**config.mk**
```make
export PLATFORM = ihp-sg13g2
export DESIGN_NAME = mmio_target_responder_flat
export DESIGN_NICKNAME = d
export VERILOG_FILES = /design/src/rtl/mmio_target_responder_if.sv /design/src/rtl/mmio_target_responder.sv /design/src/flat_wrapper.sv
export SDC_FILE = /design/constraint.sdc
export NUM_CORES = 1
export LEC_CHECK = 0
export BUFFER_PORTS_ARGS = -buffer_cell sg13g2_buf_4
export CAP_MARGIN = 5
export CORE_UTILIZATION = 54
export DETAILED_ROUTE_END_ITERATION = 6
export GPL_TIMING_DRIVEN = 0
export MAX_ROUTING_LAYER = Metal4
export PLACE_DENSITY = 0.88
export RECOVER_POWER = 50
export SYNTH_ARGS = -nofsm -noshare
export SYNTH_HDL_FRONTEND = slang
export SYNTH_SLANG_ARGS = --single-unit
export TNS_END_PERCENT = 100
```
**constraint.sdc**
```tcl
create_clock -name clk -period 10.8 [get_ports clk]
set_input_delay 0 -clock clk [delete_from_list [all_inputs] [get_ports clk]]
set_output_delay 0 -clock clk [all_outputs]
set_load 0.02 [all_outputs]
```
**src/rtl/mmio_target_responder_if.sv**
```systemverilog
// Bus bundle between an initiator and one decoded-region target.
//
// Handshake (four-phase, level request / pulse response):
//   The initiator raises req with cs_n low and holds we/address/wdata
//   steady until the target accepts the request on a rising clock edge.
//   After the programmed wait states, the target pulses ready for exactly
//   one cycle. rdata and err are valid only in that cycle. The initiator
//   keeps req high until it has seen ready, then lowers it. busy stays high
//   from acceptance until the target has observed req low. A new request
//   is accepted no earlier than one cycle after req falls.
interface mmio_target_responder_if;
  logic        cs_n;
  logic        req;
  logic        we;
  logic [31:0] address;
  logic [31:0] wdata;
  logic [31:0] rdata;
  logic        ready;
  logic        err;
  logic        busy;

  modport master (
    output cs_n, req, we, address, wdata,
    input  rdata, ready, err, busy
  );

  modport slave (
    input  cs_n, req, we, address, wdata,
    output rdata, ready, err, busy
  );
endinterface

```
**src/rtl/mmio_target_responder.sv**
```systemverilog
// Target side of one decoded MMIO region. It accepts a request qualified by
// the active-low select and latches the command. After WAIT_STATES idle
// cycles it answers with a one-cycle ready strobe carrying rdata/err.
// Register 0 is a read-only ID. Registers 1..NUM_REGS-1 are read/write.
module mmio_target_responder #(
  parameter logic [31:0] BASE        = 32'h4802_2000,
  parameter int          WIN_BYTES   = 4096,
  parameter int          NUM_REGS    = 16,
  parameter int          WAIT_STATES = 2,
  parameter logic [31:0] ID_VALUE    = 32'h5541_5254
) (
  input  logic                    clk,
  input  logic                    RESET,
  mmio_target_responder_if.slave  bus,
  output logic [1:0]              dbg_state
);

  localparam int          IDXW   = (NUM_REGS > 1) ? $clog2(NUM_REGS) : 1;
  localparam logic [31:0] WIN_L  = 32'(WIN_BYTES);
  localparam logic [31:0] NREG_L = 32'(NUM_REGS);
  localparam logic [3:0]  WS_L   = 4'(WAIT_STATES);

  typedef enum logic [1:0] {
    ST_IDLE = 2'd0,
    ST_WAIT = 2'd1,
    ST_RESP = 2'd2,
    ST_DONE = 2'd3
  } state_t;

  state_t      state;
  logic [3:0]  wait_cnt;
  logic        we_q;
  logic [31:0] addr_q;
  logic [31:0] wdata_q;
  logic [31:0] rdata_r;
  logic        ready_r;
  logic        err_r;
  logic        busy_r;

  logic [31:0] regs [NUM_REGS];

  // Decode source: the live bus while idle (needed when there are no wait
  // states and the response is formed on the accepting edge), otherwise
  // the latched command so later bus activity cannot disturb it.
  logic [31:0] dec_addr;
  logic        dec_we;
  logic [31:0] dec_offset;
  logic [31:0] dec_word;
  logic [IDXW-1:0] dec_idx;
  logic        dec_out_of_win;
  logic        dec_misaligned;
  logic        dec_unmapped;
  logic        dec_ro_write;
  logic        dec_err;
  logic [31:0] dec_rdata;
  logic        wr_en;

  // Address decode and read-data selection for the pending access.
  always_comb begin
    dec_addr       = (state == ST_IDLE) ? bus.address : addr_q;
    dec_we         = (state == ST_IDLE) ? bus.we      : we_q;
    // Unsigned subtract: addresses below BASE wrap to a huge offset and
    // land out of window instead of aliasing into the register bank.
    dec_offset     = dec_addr - BASE;
    dec_word       = dec_offset >> 2;
    dec_idx        = dec_word[IDXW-1:0];
    dec_out_of_win = (dec_offset >= WIN_L);
    dec_misaligned = (dec_addr[1:0] != 2'b00);
    dec_unmapped   = (dec_word >= NREG_L);
    dec_ro_write   = dec_we && (dec_word == 32'd0);
    dec_err        = dec_out_of_win || dec_misaligned || dec_unmapped || dec_ro_write;
    dec_rdata      = 32'd0;
    if (!dec_err && !dec_we) begin
      dec_rdata = (dec_idx == '0) ? ID_VALUE : regs[dec_idx];
    end
  end

  // A write commits at the end of the single response cycle, and only when
  // the decode was clean.
  assign wr_en = (state == ST_RESP) && we_q && !dec_err;

  // Register bank storage. Entry 0 is shadowed by ID_VALUE on reads and is
  // never written because a write to offset 0 decodes as an error.
  always_ff @(posedge clk or posedge RESET) begin
    if (RESET) begin
      for (int i = 0; i < NUM_REGS; i++) begin
        regs[i] <= 32'd0;
      end
    end else if (wr_en) begin
      regs[dec_idx] <= wdata_q;
    end
  end

  // Transaction FSM with registered ready/err/rdata/busy.
  always_ff @(posedge clk or posedge RESET) begin
    if (RESET) begin
      state    <= ST_IDLE;
      wait_cnt <= 4'd0;
      we_q     <= 1'b0;
      addr_q   <= 32'd0;
      wdata_q  <= 32'd0;
      rdata_r  <= 32'd0;
      ready_r  <= 1'b0;
      err_r    <= 1'b0;
      busy_r   <= 1'b0;
    end else begin
      // Response fields are strobes: they are held only in the RESP cycle.
      ready_r <= 1'b0;
      err_r   <= 1'b0;
      rdata_r <= 32'd0;
      case (state)
        ST_IDLE: begin
          if (bus.req && !bus.cs_n) begin
            we_q     <= bus.we;
            addr_q   <= bus.address;
            wdata_q  <= bus.wdata;
            busy_r   <= 1'b1;
            wait_cnt <= WS_L;
            if (WS_L == 4'd0) begin
              state   <= ST_RESP;
              ready_r <= 1'b1;
              err_r   <= dec_err;
              rdata_r <= dec_rdata;
            end else begin
              state <= ST_WAIT;
            end
          end
        end
        ST_WAIT: begin
          if (wait_cnt <= 4'd1) begin
            wait_cnt <= 4'd0;
            state    <= ST_RESP;
            ready_r  <= 1'b1;
            err_r    <= dec_err;
            rdata_r  <= dec_rdata;
          end else begin
            wait_cnt <= wait_cnt - 4'd1;
          end
        end
        ST_RESP: begin
          state <= ST_DONE;
        end
        ST_DONE: begin
          // Stay here while the initiator still holds req, so one request
          // produces exactly one ready pulse.
          if (!bus.req) begin
            state  <= ST_IDLE;
            busy_r <= 1'b0;
          end
        end
        default: begin
          state  <= ST_IDLE;
          busy_r <= 1'b0;
        end
      endcase
    end
  end

  assign bus.rdata = rdata_r;
  assign bus.ready = ready_r;
  assign bus.err   = err_r;
  assign bus.busy  = busy_r;
  assign dbg_state = state;

endmodule

```
**src/flat_wrapper.sv**
```systemverilog
// flat-port wrapper written by rule: the top's interface ports become plain ports
module mmio_target_responder_flat 
#(
  parameter logic [31:0] BASE        = 32'h4802_2000,
  parameter int          WIN_BYTES   = 4096,
  parameter int          NUM_REGS    = 16,
  parameter int          WAIT_STATES = 2,
  parameter logic [31:0] ID_VALUE    = 32'h5541_5254
)
  (clk, RESET, dbg_state, bus_cs_n, bus_req, bus_we, bus_address, bus_wdata, bus_rdata, bus_ready, bus_err, bus_busy);
  mmio_target_responder_if bus_i ();
  input  logic clk;
  input  logic RESET;
  output logic [1:0] dbg_state;
  input wire logic [$bits(bus_i.cs_n)-1:0] bus_cs_n;
  input wire logic [$bits(bus_i.req)-1:0] bus_req;
  input wire logic [$bits(bus_i.we)-1:0] bus_we;
  input wire logic [$bits(bus_i.address)-1:0] bus_address;
  input wire logic [$bits(bus_i.wdata)-1:0] bus_wdata;
  output wire logic [$bits(bus_i.rdata)-1:0] bus_rdata;
  output wire logic [$bits(bus_i.ready)-1:0] bus_ready;
  output wire logic [$bits(bus_i.err)-1:0] bus_err;
  output wire logic [$bits(bus_i.busy)-1:0] bus_busy;
  assign bus_i.cs_n = bus_cs_n;
  assign bus_i.req = bus_req;
  assign bus_i.we = bus_we;
  assign bus_i.address = bus_address;
  assign bus_i.wdata = bus_wdata;
  assign bus_rdata = bus_i.rdata;
  assign bus_ready = bus_i.ready;
  assign bus_err = bus_i.err;
  assign bus_busy = bus_i.busy;
  mmio_target_responder #(.BASE(BASE), .WIN_BYTES(WIN_BYTES), .NUM_REGS(NUM_REGS), .WAIT_STATES(WAIT_STATES), .ID_VALUE(ID_VALUE)) u_core (.clk(clk), .RESET(RESET), .bus(bus_i), .dbg_state(dbg_state));
endmodule
```
==> results of run 1 <==
## power by group through the flow
| stage | sequential, mW | clock [mW] | combinational [mW] |
|---|---|---|---|
| 2_1_floorplan | 3.26 | 0 | 0.791 |
| 3_3_place_gp | 3.29 | 0 | 1.18 |
| 3_5_place_dp | 3.17 | 0 | 1.34 |
| 4_1_cts | 3.15 | 1.96 | 1.37 |
| 5_1_grt | 3.16 | 2.04 | 1.45 |
| 6_report | 3.15 | 1.97 | 1.40 |
## sequential cells by signal, indices dropped and copies added, names as in the netlist
| name | cells |
|---|---|
| u_core.bus.err | 1 |
| u_core.regs | 480 |
| u_core.wait_cnt | 4 |
| u_core.wdata_q | 32 |
| u_core.bus.busy | 1 |
| u_core.addr_q | 32 |
| u_core.dbg_state | 2 |
| u_core.bus.rdata | 32 |
| u_core.bus.ready | 1 |
| u_core.we_q | 1 |
## cells by family (layout without fill, tap and decap cells)
family	after synthesis	after routing	synth area share [%]
multiplexers	772	772	28.4
AO/OA/AOI/OAI	162	162	3.41
buffers and inverters	243	759	6.61
AND/OR/NAND/NOR	169	169	3.60
flip-flops	586	586	58.0
## worst max-delay path by stage
stage / endpoint / slack [ns] / start / cells past startpoint
3_5_place_dp: u_core.regs[115] / 7.57 / u_core.dbg_state[0] / 18
6_report: u_core.regs[367] / 7.23 / u_core.dbg_state[0] / 18
5_1_grt: u_core.regs[115] / 7.05 / u_core.dbg_state[0] / 18
2_1_floorplan: u_core.addr_q[0] / 0.76 / RESET / 1
4_1_cts: u_core.regs[122] / 7.56 / u_core.dbg_state[0] / 18
3_3_place_gp: u_core.regs[308] / -2.40 / RESET / 2
## placed cells by master, fill, tap and decap left out, types with 2 or more instances in the layout
master / n
mux2_1: 770
dfrbpq_1: 586
buf_1: 403
buf_16: 120
a22oi_1: 113
dlygate4sd3_1: 68
buf_4: 68
buf_2: 42
buf_8: 34
nand4_1: 34
nor2b_1: 33
o21ai_1: 25
inv_1: 23
nor2_1: 20
a21oi_1: 20
nand2_1: 18
nor4_2: 15
nand2b_1: 11
nor4_1: 8
nand3_1: 7
nor3_1: 5
or3_1: 4
nand3b_1: 3
or2_1: 3
nor2_2: 2
and2_1: 2
or4_1: 2
a21o_1: 2
mux4_1: 2
## critical path, stage by stage (launching register included)
cell           delay [ns]
dfrbpq_1             0.18
dlygate4sd3_1        0.42
buf_1                0.19
or2_1                0.13
buf_4                0.10
buf_8                0.07
buf_1                0.21
nand3b_1             0.13
a22oi_1              0.09
nand4_1              0.12
buf_4                0.12
buf_1                0.24
buf_16               0.15
buf_1                0.20
nor4_2               0.25
buf_8                0.16
buf_16               0.09
buf_1                0.36
mux2_1               0.25
## area by class of cell
cell class / instances / area, um2 / share of cell area (%)
Buffer: 220 / 3120 / 5.38
Timing Repair Buffer: 418 / 4100 / 7.06
Clock buffer: 98 / 4450 / 7.66
Sequential cell: 586 / 28700 / 49.5
Multi-Input combinational cell: 1103 / 17500 / 30.2
Inverter: 23 / 125 / 0.216
## layer usage
| layer | wire length, um | global-route usage [%] |
|---|---|---|
| Metal3 | 51500 | 20.9 |
| Metal5 | 0 | - |
| Metal2 | 57200 | 31.9 |
| Metal4 | 9350 | 1.85 |
==> flow_summary.ini, run 1 <==
[die]
die-area_mm2 = 0.114
die_h_um = 338
start_util_pct = 54.8
pin_count = 106
core_region_area_mm2 = 0.0903
num_rows = 79
tapCellCount = 0
die_width_um = 338

[clock_tree]
cts-root-buf = buf_16
ctsResizeCount = 0
cts_tree = built
numCtsBuffers = 91
clk_path_buf_depth = 3
cts_sinks = 586
h-tree-depth = 4
cts_setup_buffers = 0
cts_hold_buf = 67
clk_pin_slew_worst_paths_ns = 0.02
clock_latency_ns = 0.33

[global_routing]
grt_pass1_wl_um = 170000
grt_pass1_vias = 19400
grt.overflow.total = 0
antenna_found_initial = 0
grt_start_max_net_pins = 17
grt_usage_pct = 18.4

[timing]
worst_pin_slew_ns = 0.564
setup_slack_ns = 7.23
maxSlewViolCount = 0
rsz0062_at_grt = no
whs_ns = 0.247
fmax_mhz = 280
min_period_over_period_pct = 33.1
setup_viol = 0
period_minus_slack_ns = 3.57
drv_fanout = 1
setup_tns_ns = 0
slew_headroom_pct = 77.5
finalHoldViolCount = 0
finClkSkew_ns = 0.0107

[final_layout]
fin_area_mm2 = 0.0580
drive_gt1_share_pct = 11.5
instances_no_fill = 2448
nNetsFinal = 2512
final.fill_count = 3719
areaGrowthSynthToFinish_pct = 17.2
fin_util_pct = 64.2
diodes = 0

[synth]
synth_top_area_cell = dfrbpq_1
syn_nets = 2001
ys_seq_area_share_pct = 58.0
yosys-top-cells-area = dfrbpq_1 (58%), mux2_1 (28%), a22oi_1 (2.5%), buf_16 (2.1%), buf_1 (1.7%)
synth_cells = 1932
yosys_most_used_dff = dfrbpq_1
syn_area_mm2 = 0.0495
ys_warn_count = 1
synth_most_common_cell = mux2_1
synth.avg_cell_area_um2 = 25.6
synth_top_area_share_pct = 58.0
synthDistinctLibCells = 32
ys_seq_elements = 586
netlist_top_cells_count = mux2_1 (770), dfrbpq_1 (586), buf_1 (115)

[detailed_routing]
drc = 0
drt_iter0_markers = 1513
routed_via_density = 7.67
wl_um = 118000
num_vias = 18800
drtAntennaViolNets = 0
wire_per_inst_um = 48.2
dr.pass1.iters = 5

[critical_path]
worstPathArrival_ns = 3.78
crit_path_end_kind = flip-flop
worstRegToRegCells = 18
critPathKind = reg2reg
rr_startpoint = u_core.dbg_state[0]
startpoint_type = flip-flop
crit_fanout = 8
reg2reg_slack_ns = 7.23
r2r-end = u_core.regs[367]
required_ns = 11.00

[run_status]
outcome = complete, but fails checks
violations = max-fanout violations

[worst_hold_path]
hold_path.class = in2reg
hold_path_depth = 3
min_to = u_core.wdata_q[1]
min_from = bus_wdata[1]

[placed_design]
place_area_mm2 = 0.0528
io_buffers = 100
place_ws_ns = 7.57
place.gp.congestion = 0.644
dp.cells = 2283
hpwl_um = 85500

[power]
max-vdd-ir-drop_v = 0.00339
power_mw = 6.52
p_int_mw = 4.96
power_density_mw_per_mm2 = 112
leakage_nw = 2570
power.share.clock_pct = 30.2
comb_power_share_pct = 21.4
switchingPower_mw = 1.56
p_sw_share_pct = 23.9
sequentialPowerShare_pct = 48.3

[run]
drv_cap = 0
Power figures use the tool's default switching activity.
==> run 2, diff against run 1 <==
==> constraint.sdc (replaced) <==
create_clock -name clk -period 3.04 [get_ports clk]
set_input_delay 0 -clock clk [delete_from_list [all_inputs] [get_ports clk]]
set_output_delay 0 -clock clk [all_outputs]
set_load 0.02 [all_outputs]
==> flow_summary.ini, run 2 (same netlist as run 1, synthesis figures left out) <==
[clock_tree]
cts_sinks = 586
numCtsBuffers = 91
cts_setup_buffers = 0
clock_latency_ns = 0.33
cts_tree = built
clk_path_buf_depth = 3
h-tree-depth = 4
clk_pin_slew_worst_paths_ns = 0.03
cts-root-buf = buf_16

[timing]
setup_viol = 0
period_minus_slack_ns = 2.93
slew_headroom_pct = 78.9
finalHoldViolCount = 0
fmax_mhz = 342
worst_pin_slew_ns = 0.530
rsz0062_at_grt = no
maxSlewViolCount = 0
min_period_over_period_pct = 96.3
setup_tns_ns = 0
finClkSkew_ns = 0.00752
drv_fanout = 1
whs_ns = 0.249

[die]
core_region_area_mm2 = 0.0903
die_width_um = 338
start_util_pct = 54.8
tapCellCount = 0
die-area_mm2 = 0.114
pin_count = 106
num_rows = 79
die_h_um = 338

[final_layout]
final_cell_mix = mux2_1 (770), dfrbpq_1 (586), buf_1 (379)
nNetsFinal = 2508
instances_no_fill = 2444
drive_gt1_share_pct = 12.4
top_register = u_core.regs
fin_area_mm2 = 0.0581
mostFrequentLayoutCell = mux2_1
final.fill_count = 3712
largest_reg_flops = 480
diodes = 0
areaGrowthSynthToFinish_pct = 17.3

[worst_hold_path]
hold_path.class = in2reg

[detailed_routing]
routed_via_density = 7.80
drc = 0
wl_um = 118000
wire_per_inst_um = 48.1
drtAntennaViolNets = 0
num_vias = 19100
dr.pass1.iters = 7
drt_iter0_markers = 1608

[placed_design]
place_area_mm2 = 0.0528
hpwl_um = 85400
io_buffers = 100
dp.cells = 2279
place.gp.congestion = 0.645

[critical_path]
crit_chain = buf_16 > buf_1 > or2_1 > buf_4 > buf_8 > buf_2 > nand3b_1 > a22oi_1 > nand4_1 > buf_4 > buf_2 > buf_16 > buf_2 > or3_1 > buf_1 > buf_4 > buf_1 > nor2b_1
crit_path_end_kind = flip-flop
required_ns = 3.19
critPathMaxStageDelay_ns = 0.27
cp_top_family = buffers and inverters
critPathKind = reg2reg
worstPathArrival_ns = 3.07
crit_slowest_cell = buf_1
crit_fanout = 8
cp_num_buf_inv = 12
startpoint_type = flip-flop

[global_routing]
grt_start_max_net_pins = 17
grt_busiest_layer = Metal2
grt_pass1_wl_um = 169000
grt_use_metal4_pct = 1.58
antenna_found_initial = 0
grt_pass1_vias = 19400
grt_usage_pct = 18.3
metal2_usage_pct = 32.4
grt_use_metal3_pct = 20.4
grt.overflow.total = 0

[run_status]
outcome = complete, but fails checks
violations = max-fanout violations

[power]
max-vdd-ir-drop_v = 0.00766
leakage_nw = 2570
power_density_mw_per_mm2 = 399

[run]
drv_cap = 0
run 2: changes by cell type in the layout (fill, tap and decap cells not counted), sizes merged:
cell / change
buf: -3
dlygate4sd3: -1
run 2: timing repair:
item | in CTS | in global routing
resized for setup | 17 | 4
pin swaps | 1 | 0
hold buffers | 67 | 0
endpoints found under the hold margin | 69 | 0
setup endpoints to repair | 126 | 138
run 2: path summary, 6_finish.rpt:
| check | slack [ns] | start | cells past startpoint | end |
|---|---|---|---|---|
| worst max-delay path | 0.11 | u_core.dbg_state[0] | 18 | u_core.bus.rdata[30] |
| worst min-delay path | 0.25 | bus_wdata[3] | 3 | u_core.wdata_q[3] |
| worst max register to register | 0.11 | u_core.dbg_state[0] | 18 | u_core.bus.rdata[30] |
| worst min register to register | 0.30 | u_core.wait_cnt[3] | 2 | u_core.wait_cnt[3] |
| max in group asynchronous | 1.80 | RESET | 7 | u_core.regs[139] |
| min in group asynchronous | 0.48 | RESET | 4 | u_core.wdata_q[13] |
run 2: through the flow:
stage / utilization (%) / total power, mW / setup slack (ns)
floorplan: - / 14.1 / 0.326
global placement: 56.4 / 15.5 / -0.650
detailed placement: 58.4 / 16.0 / -0.190
CTS: 64.6 / 23.0 / 0.0553
global route: 64.3 / 23.6 / 0.00998
finish: 64.3 / 23.1 / 0.113
run 2: cell type report:
| type | count | area (um2) | area share (%) |
|---|---|---|---|
| clock buffers | 98 | 4450 | 7.66 |
| inverters | 23 | 125 | 0.216 |
| repair buffers | 414 | 4110 | 7.08 |
| multi-input cells | 1103 | 17500 | 30.2 |
| flip-flops and latches | 586 | 28700 | 49.4 |
| plain buffers | 220 | 3150 | 5.42 |
run 2: report_power, final:
part           internal [mW]  switching [mW]
registers               11.1           0.115
clock network           4.68            2.35
logic                   1.88            3.03
total                   17.6            5.50
run 2: layer usage:
metal	routed length [um]	vias to the layer above	part of all wire (%)
Metal4	9330	0	7.9
Metal3	50600	1048	43
Metal1	-	8461	-
Metal2	57600	9557	49
Metal5	0	-	0
run 2: worst reg2reg max path, stage delays in order (launching register included):
cell and delay [ns]:
dfrbpq_1 0.23, buf_16 0.10, buf_1 0.17, or2_1 0.13, buf_4 0.10, buf_8 0.07
buf_2 0.13, nand3b_1 0.14, a22oi_1 0.10, nand4_1 0.13, buf_4 0.12, buf_2 0.16
buf_16 0.12, buf_2 0.15, or3_1 0.17, buf_1 0.10, buf_4 0.11, buf_1 0.27
nor2b_1 0.25
==> run 3, diff against run 2 <==
--- a/config.mk
+++ b/config.mk
@@ -5,13 +5,14 @@
 export SDC_FILE = /design/constraint.sdc
 export NUM_CORES = 1
 export LEC_CHECK = 0
+export ABC_AREA = 1
 export BUFFER_PORTS_ARGS = -buffer_cell sg13g2_buf_4
 export CAP_MARGIN = 5
-export CORE_UTILIZATION = 54
+export CORE_UTILIZATION = 55
 export DETAILED_ROUTE_END_ITERATION = 6
 export GPL_TIMING_DRIVEN = 0
 export MAX_ROUTING_LAYER = Metal4
-export PLACE_DENSITY = 0.88
+export PLACE_DENSITY = 0.89
 export RECOVER_POWER = 50
 export SYNTH_ARGS = -nofsm -noshare
 export SYNTH_HDL_FRONTEND = slang
==> flow_summary.ini, run 3 <==
[detailed_routing]
num_vias = 33200
metal4WireLength_um = 37700
wire_per_inst_um = 45.2
route.metal3.wl_um = 80700
drc = 0
routed_via_density = 7.97
drtAntennaViolNets = 0
top_layer = Metal4
wl_um = 188000
dr.pass1.iters = 7
drt_iter0_markers = 5441
metal2Wirelength_um = 69800

[global_routing]
antenna_found_initial = 0
grt_usage_pct = 26.0
grt_pass1_wl_um = 264000
grt_start_max_net_pins = 17
grt_pass1_vias = 29900
grt.overflow.total = 0

[run_status]
outcome = complete, but fails checks
violations = max-fanout violations

[timing]
finalHoldViolCount = 0
fmax_mhz = 330
min_period_over_period_pct = 99.7
drv_fanout = 1
setup_viol = 0
maxSlewViolCount = 0
slew_headroom_pct = 76.5
setup_tns_ns = 0
finClkSkew_ns = 0.0169
worst_pin_slew_ns = 0.589
period_minus_slack_ns = 3.03

[power]
switchingPower_mw = 10.1
power_mw = 27.9
power_density_mw_per_mm2 = 420
p_int_mw = 17.8
p_sw_share_pct = 36.2
power.share.clock_pct = 25.7
max-vdd-ir-drop_v = 0.0102
leakage_nw = 2770
sequentialPowerShare_pct = 40.1
comb_power_share_pct = 34.2

[synth]
yosys_most_used_dff = dfrbpq_1
synth_top_area_share_pct = 51.0
ys_seq_area_share_pct = 51.0
netlist_top_cells_count = nand2_1 (1002), dfrbpq_1 (586), nand4_1 (480)
ys_warn_count = 1
syn_nets = 3537
yosys-top-cells-area = dfrbpq_1 (51%), nand2_1 (13%), nand4_1 (9.3%), nand2_2 (4.7%), buf_8 (3.5%)
ys_seq_elements = 586
synthDistinctLibCells = 29
syn_area_mm2 = 0.0563
synth.avg_cell_area_um2 = 16.2
synth_most_common_cell = nand2_1
synth_cells = 3468
synth_top_area_cell = dfrbpq_1

[clock_tree]
cts_tree = built
clk_path_buf_depth = 3
h-tree-depth = 4
cts-root-buf = buf_16
cts_sinks = 586
clk_pin_slew_worst_paths_ns = 0.03
numCtsBuffers = 91
clock_latency_ns = 0.34

[die]
pin_count = 106
num_rows = 84
die-area_mm2 = 0.126
core_region_area_mm2 = 0.102
die_width_um = 355
tapCellCount = 0
die_h_um = 355
start_util_pct = 55.5

[final_layout]
nNetsFinal = 4229
largest_reg_flops = 480
final_cell_mix = nand2_1 (1001), dfrbpq_1 (586), buf_1 (566)
mostFrequentLayoutCell = nand2_1
drive_gt1_share_pct = 16.8
fin_area_mm2 = 0.0664
areaGrowthSynthToFinish_pct = 17.9
top_register = u_core.regs

[placed_design]
place_area_mm2 = 0.0610
io_buffers = 105
hpwl_um = 138000
place.gp.congestion = 0.720

[critical_path]
critPathKind = reg2reg
worstPathArrival_ns = 3.20
startpoint_type = flip-flop
crit_fanout = 8
required_ns = 3.21
crit_path_end_kind = flip-flop

[worst_hold_path]
hold_path.class = in2reg

[run]
drv_cap = 0
-- run 3: cell types whose count changed in the layout (fill, tap and decap cells not counted), sizes merged, moves of 5 or more --
cell,before,now
nand3,7,35
o21ai,25,118
nand2,18,1244
buf,664,1006
mux2,770,49
nor2b,33,60
nor2,22,191
nor4,23,1
nand2b,11,1
a22oi,113,94
a21oi,21,89
inv,23,127
nor3,5,10
nand4,34,480
-- run 3: layout make-up --
| class | count | area (um2) |
|---|---|---|
| Fill cell | 4388 | 35100 |
| Timing Repair Buffer | 599 | 5620 |
| Buffer | 378 | 5560 |
| Sequential cell | 586 | 28700 |
| Antenna cell | 2 | 10.9 |
| Clock buffer | 98 | 4450 |
| Inverter | 127 | 693 |
| Multi-Input combinational cell | 2377 | 21400 |
-- run 3: cells by family (layout without fill, tap and decap cells) --
group	count (synthesis)	count (layout)	synth area share [%]
and+or+nand+nor	2026	2026	31.2
DFF	586	586	51.0
buffers and inverters	505	1202	11.1
AOI/OAI and AO/OA	302	302	5.19
muxes	49	49	1.58
other	0	2	0
-- run 3: path summary, 6_finish.rpt --
| path | startpoint | endpoint | slack [ns] | depth (start not counted) |
|---|---|---|---|---|
| setup / recovery | u_core.dbg_state[1] | u_core.bus.rdata[13] | 0.009 | 20 |
| hold / removal | bus_wdata[9] | u_core.wdata_q[9] | 0.23 | 3 |
| setup reg to reg | u_core.dbg_state[1] | u_core.bus.rdata[13] | 0.009 | 20 |
| hold reg to reg | u_core.wait_cnt[3] | u_core.wait_cnt[3] | 0.28 | 2 |
| max in group asynchronous | RESET | u_core.bus.rdata[7] | 1.36 | 8 |
| min in group asynchronous | RESET | u_core.regs[473] | 0.44 | 4 |
-- run 3: per-stage QoR --
stage	cells	worst slack (ns)	utilization, %	hold slack (ns)
3_5_place_dp	3998	-0.604	60.1	0.191
4_1_cts	4165	0.0357	65.6	0.143
3_3_place_gp	3573	-1.04	57.0	0.188
5_1_grt	4165	-0.00176	65.4	0.144
2_1_floorplan	3468	0.326	-	0.114
6_report	4167	0.00912	65.5	0.232
-- run 3: repair_timing --
item,4_1_cts,5_1_grt
hold buffers,68,0
endpoints found under the setup margin,441,320
setup buffers,1,0
pin swaps,2,2
hold endpoints to repair,69,0
gates resized for setup,32,34
cloned,0,0
-- run 3: power groups by stage --
stage                     combinational (mW)  sequential [mW]  clock, mW
final                                   9.56             11.2       7.18
after global routing                    9.41             11.2       7.33
after CTS                               8.56             11.2       7.05
after detailed placement                8.33             11.3          0
after global placement                  6.86             11.4          0
after floorplan                         3.77             11.3          0
-- run 3: worst max-delay path, stage by stage, from the launching register on --
cell	delay, ns
dfrbpq_1	0.21
buf_8	0.10
nor2_2	0.04
buf_8	0.08
buf_2	0.13
buf_8	0.10
buf_2	0.12
nand2_1	0.05
o21ai_1	0.05
buf_2	0.13
nor2_2	0.10
buf_8	0.09
buf_1	0.19
buf_4	0.20
buf_2	0.23
buf_4	0.17
buf_2	0.20
nand2_1	0.10
a21oi_1	0.26
nor2_1	0.11
a21oi_1	0.16
-- run 3: routing by layer --
metal   vias up  global-route usage (%)
Metal3     4475                    29.0
Metal5        -                       -
Metal1    13500                       -
Metal2    15300                    43.4
Metal4        0                    5.02
